`src/rtl/pixel_scan_scheduler.sv`:
```
// Raster scan counter with a 2-stage layer-hit pipeline feeding the color block.
// Optional INSTRUMENT_LATCH_EN: instrument captured once per frame at query (0,0).
module pixel_scan_scheduler #(
  parameter int H_ACTIVE     = 640,
  parameter int H_TOTAL      = 800,
  parameter int H_SYNC_START = 656,
  parameter int H_SYNC_END   = 752,
  parameter int V_ACTIVE     = 480,
  parameter int V_TOTAL      = 525,
  parameter int V_SYNC_START = 490,
  parameter int V_SYNC_END   = 492
) (
  input  logic       clk,
  input  logic       rst_n,
  input  logic       pix_en,
  input  logic       note_hit,
  input  logic       staff_hit,
  input  logic       text_hit,
  input  logic [1:0] instrument_sel,
  output logic [9:0] hcount,
  output logic [9:0] vcount,
  output logic [1:0] pixel_type,
  output logic [1:0] instrument_type,
  output logic       hsync,
  output logic       vsync,
  output logic       active,
  output logic       frame_start
);

  localparam logic [9:0] HA  = 10'(H_ACTIVE);
  localparam logic [9:0] HL  = 10'(H_TOTAL - 1);
  localparam logic [9:0] HSS = 10'(H_SYNC_START);
  localparam logic [9:0] HSE = 10'(H_SYNC_END);
  localparam logic [9:0] VA  = 10'(V_ACTIVE);
  localparam logic [9:0] VL  = 10'(V_TOTAL - 1);
  localparam logic [9:0] VSS = 10'(V_SYNC_START);
  localparam logic [9:0] VSE = 10'(V_SYNC_END);

  logic [9:0] hcount_q, hcount_d;
  logic [9:0] vcount_q, vcount_d;
  logic       s1_vis_q, s1_vis_d;
  logic       s1_hs_q, s1_hs_d;
  logic       s1_vs_q, s1_vs_d;
  logic       s1_fs_q, s1_fs_d;
  logic [1:0] s1_ins_q, s1_ins_d;
  logic [1:0] ptype_q, ptype_d;
  logic [1:0] ins_q, ins_d;
  logic       hs_q, hs_d;
  logic       vs_q, vs_d;
  logic       act_q, act_d;
  logic       fs_q, fs_d;
  logic       fs0;
  logic [1:0] ins0;
  logic [1:0] hit_type;

`ifdef INSTRUMENT_LATCH_EN
  logic [1:0] ins_lat_q, ins_lat_d;

  always_ff @(posedge clk or negedge rst_n) begin
    if (!rst_n) ins_lat_q <= 2'b11;
    else        ins_lat_q <= ins_lat_d;
  end

  // New selection only takes effect at the top of a frame.
  always_comb begin
    ins0      = fs0 ? instrument_sel : ins_lat_q;
    ins_lat_d = (pix_en && fs0) ? instrument_sel : ins_lat_q;
  end
`else
  always_comb ins0 = instrument_sel;
`endif

  assign fs0 = (hcount_q == 10'd0) && (vcount_q == 10'd0);

  always_comb begin
    if (note_hit)       hit_type = 2'b00;
    else if (text_hit)  hit_type = 2'b10;
    else if (staff_hit) hit_type = 2'b01;
    else                hit_type = 2'b11;
  end

  always_comb begin
    hcount_d = hcount_q;
    vcount_d = vcount_q;
    s1_vis_d = s1_vis_q;
    s1_hs_d  = s1_hs_q;
    s1_vs_d  = s1_vs_q;
    s1_fs_d  = s1_fs_q;
    s1_ins_d = s1_ins_q;
    ptype_d  = ptype_q;
    ins_d    = ins_q;
    hs_d     = hs_q;
    vs_d     = vs_q;
    act_d    = act_q;
    fs_d     = fs_q;
    if (pix_en) begin
      if (hcount_q == HL) begin
        hcount_d = 10'd0;
        vcount_d = (vcount_q == VL) ? 10'd0 : vcount_q + 10'd1;
      end else begin
        hcount_d = hcount_q + 10'd1;
      end
      s1_vis_d = (hcount_q < HA) && (vcount_q < VA);
      s1_hs_d  = !((hcount_q >= HSS) && (hcount_q < HSE));
      s1_vs_d  = !((vcount_q >= VSS) && (vcount_q < VSE));
      s1_fs_d  = fs0;
      s1_ins_d = ins0;
      // Hits arriving now belong to the coordinate held in stage 1.
      ptype_d  = s1_vis_q ? hit_type : 2'b11;
      act_d    = s1_vis_q;
      hs_d     = s1_hs_q;
      vs_d     = s1_vs_q;
      fs_d     = s1_fs_q;
      ins_d    = s1_ins_q;
    end
  end

  always_ff @(posedge clk or negedge rst_n) begin
    if (!rst_n) begin
      hcount_q <= 10'd0;
      vcount_q <= 10'd0;
      s1_vis_q <= 1'b0;
      s1_hs_q  <= 1'b1;
      s1_vs_q  <= 1'b1;
      s1_fs_q  <= 1'b0;
      s1_ins_q <= 2'b11;
      ptype_q  <= 2'b11;
      ins_q    <= 2'b11;
      hs_q     <= 1'b1;
      vs_q     <= 1'b1;
      act_q    <= 1'b0;
      fs_q     <= 1'b0;
    end else begin
      hcount_q <= hcount_d;
      vcount_q <= vcount_d;
      s1_vis_q <= s1_vis_d;
      s1_hs_q  <= s1_hs_d;
      s1_vs_q  <= s1_vs_d;
      s1_fs_q  <= s1_fs_d;
      s1_ins_q <= s1_ins_d;
      ptype_q  <= ptype_d;
      ins_q    <= ins_d;
      hs_q     <= hs_d;
      vs_q     <= vs_d;
      act_q    <= act_d;
      fs_q     <= fs_d;
    end
  end

  assign hcount          = hcount_q;
  assign vcount          = vcount_q;
  assign pixel_type      = ptype_q;
  assign instrument_type = ins_q;
  assign hsync           = hs_q;
  assign vsync           = vs_q;
  assign active          = act_q;
  assign frame_start     = fs_q;

endmodule

```
`config.mk`:
```
export PLATFORM = asap7
export DESIGN_NAME = pixel_scan_scheduler
export DESIGN_NICKNAME = d
export VERILOG_FILES = /design/src/rtl/pixel_scan_scheduler.sv
export SDC_FILE = /design/constraint.sdc
export NUM_CORES = 1
export LEC_CHECK = 0
export CAP_MARGIN = 10
export CELL_PAD_IN_SITES_DETAIL_PLACEMENT = 0
export CELL_PAD_IN_SITES_GLOBAL_PLACEMENT = 1
export CORE_MARGIN = 1.5
export CORE_UTILIZATION = 50
export CORNER = WC
export CTS_CLUSTER_DIAMETER = 5
export DETAILED_ROUTE_END_ITERATION = 10
export DONT_BUFFER_PORTS = 1
export PLACE_DENSITY_LB_ADDON = 0.15
export SLEW_MARGIN = 20
export SYNTH_ARGS = -nofsm -noshare
export SYNTH_HDL_FRONTEND = slang
export SYNTH_SLANG_ARGS = --single-unit
```
`constraint.sdc`:
```
# times in ps, capacitances in fF
create_clock -name clk -period 610 [get_ports clk]
set_input_delay 61 -clock clk [delete_from_list [all_inputs] [get_ports clk]]
set_output_delay 61 -clock clk [all_outputs]
set_load 10 [all_outputs]
```
# After elaboration in Yosys (flattened, before gate mapping)
# Cells that the tools add are included.
op_classes:
  n_mux: 6
  eq_ne: 2
  addsub: 2
  n_lt_le_gt_ge: 6
  n_reduce_logical: 9
ops:
  columns: ["cell", "n"]
  rows:
  - ["$add 10x1->10 const B", 2]
  - ["$eq 10x10->1 const B", 2]
  - ["$logic_not 10->1", 2]
  - ["$lt 10x10->1 const B", 2]
  - ["$lt 10x9->1 const B", 2]
  - ["$mux 10", 2]
  - ["$ge 10x10->1 const B", 1]
  - ["$ge 10x9->1 const B", 1]
  - ["$mux 2", 4]
  - ["$logic_and 1x1->1", 4]
  - ["$logic_not 1->1", 2]
  - ["$reduce_and 2->1", 1]
totals:
  elab_cells: 38
  regBits: 34

# Longest topological paths before layout
# Gate-level depths: netlist of run 1.
depth:
  depth_word: 4
  ltp_mapped: 5

# Worst setup path before layout of run 1
# No wires, ideal clock.
synth_timing:
  path_type: "register to register"
  from: "register hcount_q[9], in the netlist hcount[9]"
  to: "register vcount_q[4], in the netlist vcount[4]"
  synth_period_minus_slack_ps: 427.7
  path_stages_with_launch: 5
  setup_slack_ps: 182.3
  t_arrival_ps: 393.4
  t_required_ps: 575.7
  path_cell_list: "DFFASRHQNx1 > INVx1 > AND5x1 > AND3x1 > XNOR2x2"
synth_via:
  elab_chain_cells: 2
synth_lines:
  columns: ["item", "line", "rtl"]
  rows:
  - ["start: declaration", "39", "logic [9:0] hcount_q, hcount_d;"]
  - ["start signal: assignment", "134", "hcount_q <= hcount_d;"]
  - ["$eq 10x10->1", "97", "if (hcount_q == HL) begin"]
  - ["$reduce_and 2->1 (no source line)", null, null]
  - ["end signal: assignment", "135", "vcount_q <= vcount_d;"]
  - ["end: declaration", "40", "logic [9:0] vcount_q, vcount_d;"]
# No other way between the ends.
# A chain may end at the register's enable or synchronous reset.

# Worst setup path in the final report of run 1
layout_timing:
  from: "register hcount_q[7], in the netlist hcount[7]"
  to: "register vcount_q[6], in the netlist vcount[6]"
# The elaborated chain is that of the path after synthesis.

==> out/qor.yml, run 1 <==
power_and_ir_drop:
  pwr_density_cell_nw_per_um2: 5980
  ir_drop_v: 0.00133
  pwr-share-seq_pct: 39.0
  clkPwrFrac_pct: 18.5
  power.leakage_nw: 272
  switching_share_pct: 45.6
  internal_power_mw: 0.0999
  pwr-share-comb_pct: 42.5
  switching_power_mw: 0.0841
synthesis:
  synth_cell_types: 33
  synth_ff_type: "DFFASRHQNx1"
  syn-instance-count: 181
  synthTopCellsByArea: "DFFASRHQNx1 (48%), INVx1 (5.4%), XNOR2x2 (4.2%), OA21x2 (3.4%), NAND2x1 (3.3%)"
  yosysSeqAreaShare_pct: 48.2
  ys_ff_latch: 34
  synth_area_per_cell_um2: 0.148
  synth_top_cell_area_share_pct: 48.2
  yosysTopAreaCell: "DFFASRHQNx1"
  syn_area_um2: 26.8
  yosys_warnings: 1
  async_reset_ff_share_pct: 100
worst_setup_path:
  timing.rr.start: "hcount[7]$_DFFE_PN0P_"
  arrival_ps: 499
  cp.required_ps: 653
  startpoint_type: "flop"
  path_class: "reg2reg"
  cp-startpoint: "hcount[7]$_DFFE_PN0P_"
  regToRegSetupSlack_ps: 154
  crit_fanout: 8
  crit_path_end_kind: "flop"
die:
  core_area_um2: 51.2
  fp-row-count: 26
  start_util_pct: 52.3
  dieArea_um2: 106
  die_y_um: 10.3
  die_x_um: 10.3
  io_pins: 36
placement:
  dp_hpwl_um: 371
  gp_congestion: 0.529
  port_buffers: 0
  post-place-ws_ps: 161
status:
  status: "complete, no violations"
layout:
  drive_above_1_share_pct: 26.2
  syn_to_final_growth_pct: 15.2
  num_antenna_cells: 0
  nNetsFinal: 236
routing:
  postRouteWirelength_um: 506
  detail_route.wl_per_cell_um: 1.80
  vias: 1814
  first_iter_violations: 33
  postRouteAntennaNets: 0
  remaining_drc_errors: 0
  viasPerCell: 6.46
  drt-pass1-iter-count: 2
sta:
  timing.final.hold_violations: 0
  finalWorstSetupSlack_ps: 154
  tns_ps: 0
  rsz0062_at_grt: "false"
  setup_viol: 0
  worst_pin_slew_ps: 181
  finalCriticalPeriod_ps: 456
  clock.fmax_mhz: 2190
  finalMaxSlewViolations: 0
  maxSlewHeadroom_pct: 43.5
  fin_worst_skew_ps: 7.61
  fin_crit_sh_pct: 74.7
grt:
  grt-ovfl-total: 0
  grt_max_degree: 35
  grt_pass1_wl_um: 808
  grt_usage_pct: 5.81
  grt_pass1_vias: 1597
clock_network:
  clkSinkCount: 34
  clk_pin_slew_worst_paths_ps: 48
  cts_root_buffer: "BUFx2"
  h-tree-depth: 2
  clock_latency_ps: 76
  cts_buffers: 5
  cts_tree: "done"
  clockBufferDepth: 2
worst_hold_path:
  hp-class: "in2reg"
  min-delay-start: "instrument_sel[1]"
run:
  maxCapViolCount: 0
[routing by layer]
layer | global-route usage, % | vias up | routed length, um
M6 | 0 | 0 | 0
M5 | 2.27 | 0 | 27
M1 | - | 658 | -
M3 | 11.5 | 112 | 256
M4 | 2.34 | 31 | 44
M2 | 12.2 | 1013 | 177
M7 | 0 | - | 0
[cells in the mapped netlist (2+ instances only)]
library cell / count
XNOR2x1: 4
AOI21x1: 3
AND4x1: 5
AND2x2: 5
INVx1: 33
OR4x1: 3
OR5x2: 2
DFFASRHQNx1: 34
INVx2: 3
OA211x2: 3
AND5x1: 4
OR5x1: 4
BUFx2: 4
BUFx6f: 4
OR4x2: 4
OR3x1: 5
NAND2x1: 10
AND3x1: 6
XNOR2x2: 7
NOR2x1: 8
OA21x2: 9
AO21x1: 9
OAI21x1: 2
[registers in the layout (all words and copies together), names as in the netlist]
name and flops:
active 1, frame_start 1, hcount 10, hsync 1
instrument_type 2, pixel_type 2, s1_fs_q 1, s1_hs_q 1
s1_ins_q 2, s1_vis_q 1, s1_vs_q 1, vcount 10
vsync 1
[cell usage in the layout (no fill, tap or decap), drive strengths merged]
master,n
INV,37
DFFASRHQN,34
TIEHI,34
BUF,23
XNOR2,11
NAND2,10
AO21,9
OA21,9
NOR2,8
OR4,7
AND3,6
OR5,6
OR3,5
AND2,5
AND4,5
AND5,5
OA211,3
AOI21,3
OAI21,2
OR2,1
OAI22,1
AO221,1
NOR3,1
AO31,1
AOI22,1
AO32,1
[cell type report]
type	instances	area [um^2]
inverters	37	1.71
fillers	263	20.4
tie cells	34	1.49
repair buffers	15	1.17
clock buffers	8	0.816
well taps	52	1.52
multi-input cells	101	11.2
flip-flops and latches	34	12.9
[per-stage QoR]
stage	area, um^2	total power [mW]	util, %	instances	hold slack (ps)
2_1_floorplan	28.2	0.144	-	214	18.2
3_3_place_gp	29.2	0.149	57.1	263	22.4
3_5_place_dp	29.2	0.149	57.1	263	21.5
4_1_cts	30.7	0.185	59.9	279	1.22
5_1_grt	30.8	0.190	60.2	281	1.75
6_report	30.8	0.184	60.2	281	6.84
[worst paths after layout]
| check | endpoint | cells past startpoint |
|---|---|---|
| worst max-delay path | vcount[6]$_DFFE_PN0P_ | 4 |
| worst min-delay path | s1_ins_q[1]$_DFFE_PN1P_ | 2 |
| worst max register to register | vcount[6]$_DFFE_PN0P_ | 4 |
| worst min register to register | pixel_type[0]$_DFFE_PN1P_ | 1 |
| max in group asynchronous | pixel_type[1]$_DFFE_PN1P_ | 3 |
| min in group asynchronous | hcount[8]$_DFFE_PN0P_ | 3 |
[power by group through the flow]
| stage | Clock (mW) | Sequential, mW | Combinational, mW |
|---|---|---|---|
| finish | 0.0342 | 0.0718 | 0.0783 |
| global placement | 0 | 0.0729 | 0.0756 |
| floorplan | 0 | 0.0691 | 0.0745 |
| global route | 0.0357 | 0.0729 | 0.0810 |
| detailed placement | 0 | 0.0732 | 0.0758 |
| CTS | 0.0344 | 0.0718 | 0.0785 |
[worst max-delay path: stages (launching register included)]
cell and delay, ps:
DFFASRHQNx1 135, INVx2 65, OR5x2 114, OR5x1 86, XNOR2x1 22
[cells by family after synthesis]
logic type | synth area share (%)
buf+inv | 9.65
other cells | 0.163
simple gates | 22.4
compound gates | 12.8
xor+xnor | 6.81
flops | 48.2
[repair_timing]
action	CTS	global route
hold buffers	8	2
endpoints found under the hold margin	50	2
setup buffers	0	0
Note: power is estimated with default switching activity, not from simulation.
==> run 2: changes to the inputs <==
==> constraint.sdc (replaced) <==
# times in ps, capacitances in fF
create_clock -name clk -period 460 [get_ports clk]
set_input_delay 46 -clock clk [delete_from_list [all_inputs] [get_ports clk]]
set_output_delay 46 -clock clk [all_outputs]
set_load 10 [all_outputs]
==> run 2 against run 1 <==
Non-clock buffer count increased by 16; power increased by 32%; clock skew decreased by 0.24 ps; cell count increased by 5.0%; clock power increased by 4%; count of clock-buffer cells in the layout decreased by 2; global-route usage increased by 0.37 points; worst setup slack got worse by 100 ps; die area unchanged; utilization increased by 1.6 points; highest routed layer unchanged; sequential cell count unchanged.
==> out/qor.yml, run 2 (synthesized netlist as in run 1, its figures left out) <==
status:
  status: "complete, no violations"  # unchanged
worst_setup_path:
  arrival_ps: 460  # was 499 ps
  timing.rr.start: "hcount[1]$_DFFE_PN0P_"  # was hcount[7]$_DFFE_PN0P_
  regToRegSetupSlack_ps: 53  # was 154 ps
  path_delay_family: "simple AND/OR/NAND/NOR gates"  # unchanged
  crit_path_end_kind: "flop"  # unchanged
  crit_chain: "OR2x2, OR5x2, OR5x1, XNOR2x1"  # was INVx2, OR5x2, OR5x1, XNOR2x1
  cp_num_cells: 4  # unchanged
  critical_path_buf_inv_count: 0  # was 1
  path_class: "reg2reg"  # unchanged
  regToRegEndpoint: "vcount[6]$_DFFE_PN0P_"  # unchanged
  slowest_stage: "DFFASRHQNx1"  # unchanged
  r2r_cells: 4  # unchanged
  crit_fanout: 8  # unchanged
  slowest_delay_ps: 119  # was 135 ps
  cp.required_ps: 513  # was 653 ps
  startpoint_type: "flop"  # unchanged
  cp-startpoint: "hcount[1]$_DFFE_PN0P_"  # was hcount[7]$_DFFE_PN0P_
routing:
  vias: 1906  # was 1814
  remaining_drc_errors: 0  # unchanged
  wl_m2_um: 185  # was 177 um
  postRouteWirelength_um: 533  # was 506 um
  top_layer: "M5"  # unchanged
  viasPerCell: 6.46  # about the same
  wl_m3_um: 277  # was 256 um
  first_iter_violations: 20  # was 33
  detail_route.wl_per_cell_um: 1.81  # was 1.80 um
  drt-pass1-iter-count: 4  # was 2
  m4_length_um: 44  # unchanged
  postRouteAntennaNets: 0  # unchanged
grt:
  grt_usage_pct: 6.17  # was 5.81%
  grt_max_degree: 35  # unchanged
  grt_pass1_vias: 1763  # was 1597
  grt-ovfl-total: 0  # unchanged
  grt_pass1_wl_um: 860  # was 808 um
layout:
  final_cell_mix: "BUFx2 (35), DFFASRHQNx1 (34), TIEHIx1 (34)"  # was DFFASRHQNx1 (34), TIEHIx1 (34), INVx1 (33)
  drive_above_1_share_pct: 30.5  # was 26.2%
  num_antenna_cells: 0  # unchanged
  mostFrequentLayoutCell: "BUFx2"
  nFillCells: 278  # was 263
  syn_to_final_growth_pct: 18.3  # was 15.2%
  nNetsFinal: 252  # was 236
die:
  die_x_um: 10.3  # unchanged
  dieArea_um2: 106  # unchanged
  core_area_um2: 51.2  # unchanged
  die_y_um: 10.3  # unchanged
  start_util_pct: 52.3  # unchanged
  fp-row-count: 26  # unchanged
  io_pins: 36  # unchanged
clock_network:
  ctsResizeCount: 0
  clockBufferDepth: 2  # unchanged
  clkSinkCount: 34  # unchanged
  cts_tree: "done"  # unchanged
  cts_buffers: 5  # unchanged
  cts_root_buffer: "BUFx2"  # unchanged
  clk_pin_slew_worst_paths_ps: 47  # was 48 ps
  h-tree-depth: 2  # unchanged
  clock_latency_ps: 75  # was 76 ps
worst_hold_path:
  hold_path_depth: 3  # was 2
  min-delay-start: "note_hit"  # was instrument_sel[1]
  hp-class: "in2reg"  # unchanged
  holdPathEnd: "pixel_type[1]$_DFFE_PN1P_"  # was s1_ins_q[1]$_DFFE_PN1P_
power_and_ir_drop:
  power_mw: 0.244  # was 0.184 mW
  ir_drop_v: 0.00173  # was 0.00133 V
  pwr_density_cell_nw_per_um2: 7700  # was 5980 nW/um^2
  power.leakage_nw: 287  # was 272 nW
sta:
  maxSlewHeadroom_pct: 44.6  # was 43.5%
  finalCriticalPeriod_ps: 407  # was 456 ps
  rsz0062_at_grt: "false"  # unchanged
  fin_worst_skew_ps: 7.37  # was 7.61 ps
  setup_viol: 0  # unchanged
  fin_crit_sh_pct: 88.6  # was 74.7%
  finalMaxSlewViolations: 0  # unchanged
  timing.final.hold_violations: 0  # unchanged
  clock.fmax_mhz: 2450  # was 2190 MHz
  worst_pin_slew_ps: 177  # was 181 ps
  tns_ps: 0  # unchanged
placement:
  dp_hpwl_um: 393  # was 371 um
  gp_congestion: 0.511  # was 0.529
  port_buffers: 0  # unchanged
run:
  maxCapViolCount: 0  # unchanged
[run 2: cell types whose count changed in the layout (fill, tap and decap cells not counted), sizes merged]
cell,delta
BUF,+14
[run 2: final cells by class]
| cell class | count | area (um^2) | area share (%) |
|---|---|---|---|
| timing repair buffer | 31 | 2.27 | 7.19 |
| inverter | 37 | 1.71 | 5.39 |
| multi-input combinational | 101 | 11.2 | 35.5 |
| sequential | 34 | 12.9 | 40.7 |
| clock buffer | 6 | 0.539 | 1.70 |
| tie | 34 | 1.49 | 4.70 |
| tap | 52 | 1.52 | 4.79 |
[run 2: routing by layer]
layer / up-vias / GRT usage (%)
M3: 120 / 12.8
M7: - / 0
M4: 36 / 2.27
M6: 0 / 0
M1: 691 / -
M5: 0 / 2.15
M2: 1059 / 12.6
[run 2: what timing repair did]
action,4_1_cts,5_1_grt
hold buffers,7,1
setup buffers,0,0
hold endpoints to repair,51,24
[run 2: power breakdown]
| group | total (mW) | internal [mW] | switching (mW) |
|---|---|---|---|
| combinational | 0.117 | 0.0375 | 0.0792 |
| clock | 0.0354 | 0.0144 | 0.0210 |
| sequential | 0.0915 | 0.0782 | 0.0132 |
| total | 0.244 | 0.130 | 0.113 |
[run 2: how the worst max path moves through the flow]
stage	to	slack, ps
floorplan	vcount[4]$_DFFE_PN0P_	32
global placement	vcount[6]$_DFFE_PN0P_	62
detailed placement	vcount[6]$_DFFE_PN0P_	55
CTS	vcount[6]$_DFFE_PN0P_	54
global route	vcount[6]$_DFFE_PN0P_	42
finish	vcount[6]$_DFFE_PN0P_	53
[run 2: worst register-to-register path: cells and delay by family, from the launching register on]
kind	cells	stage delay (ps)
XOR/XNOR	1	22
AND/OR/NAND/NOR	3	244
flip-flops	1	119
[run 2: metrics by stage]
stage	area [um^2]	utilization [%]	worst slack, ps	hold WS (ps)	std cells
2_1_floorplan	28.2	-	32.3	3.16	214
4_1_cts	31.6	61.7	54.0	5.35	294
3_3_place_gp	30.5	59.6	62.0	7.02	281
6_report	31.7	61.9	52.5	7.18	295
5_1_grt	31.7	61.9	42.5	2.40	295
3_5_place_dp	30.5	59.6	54.9	6.41	281
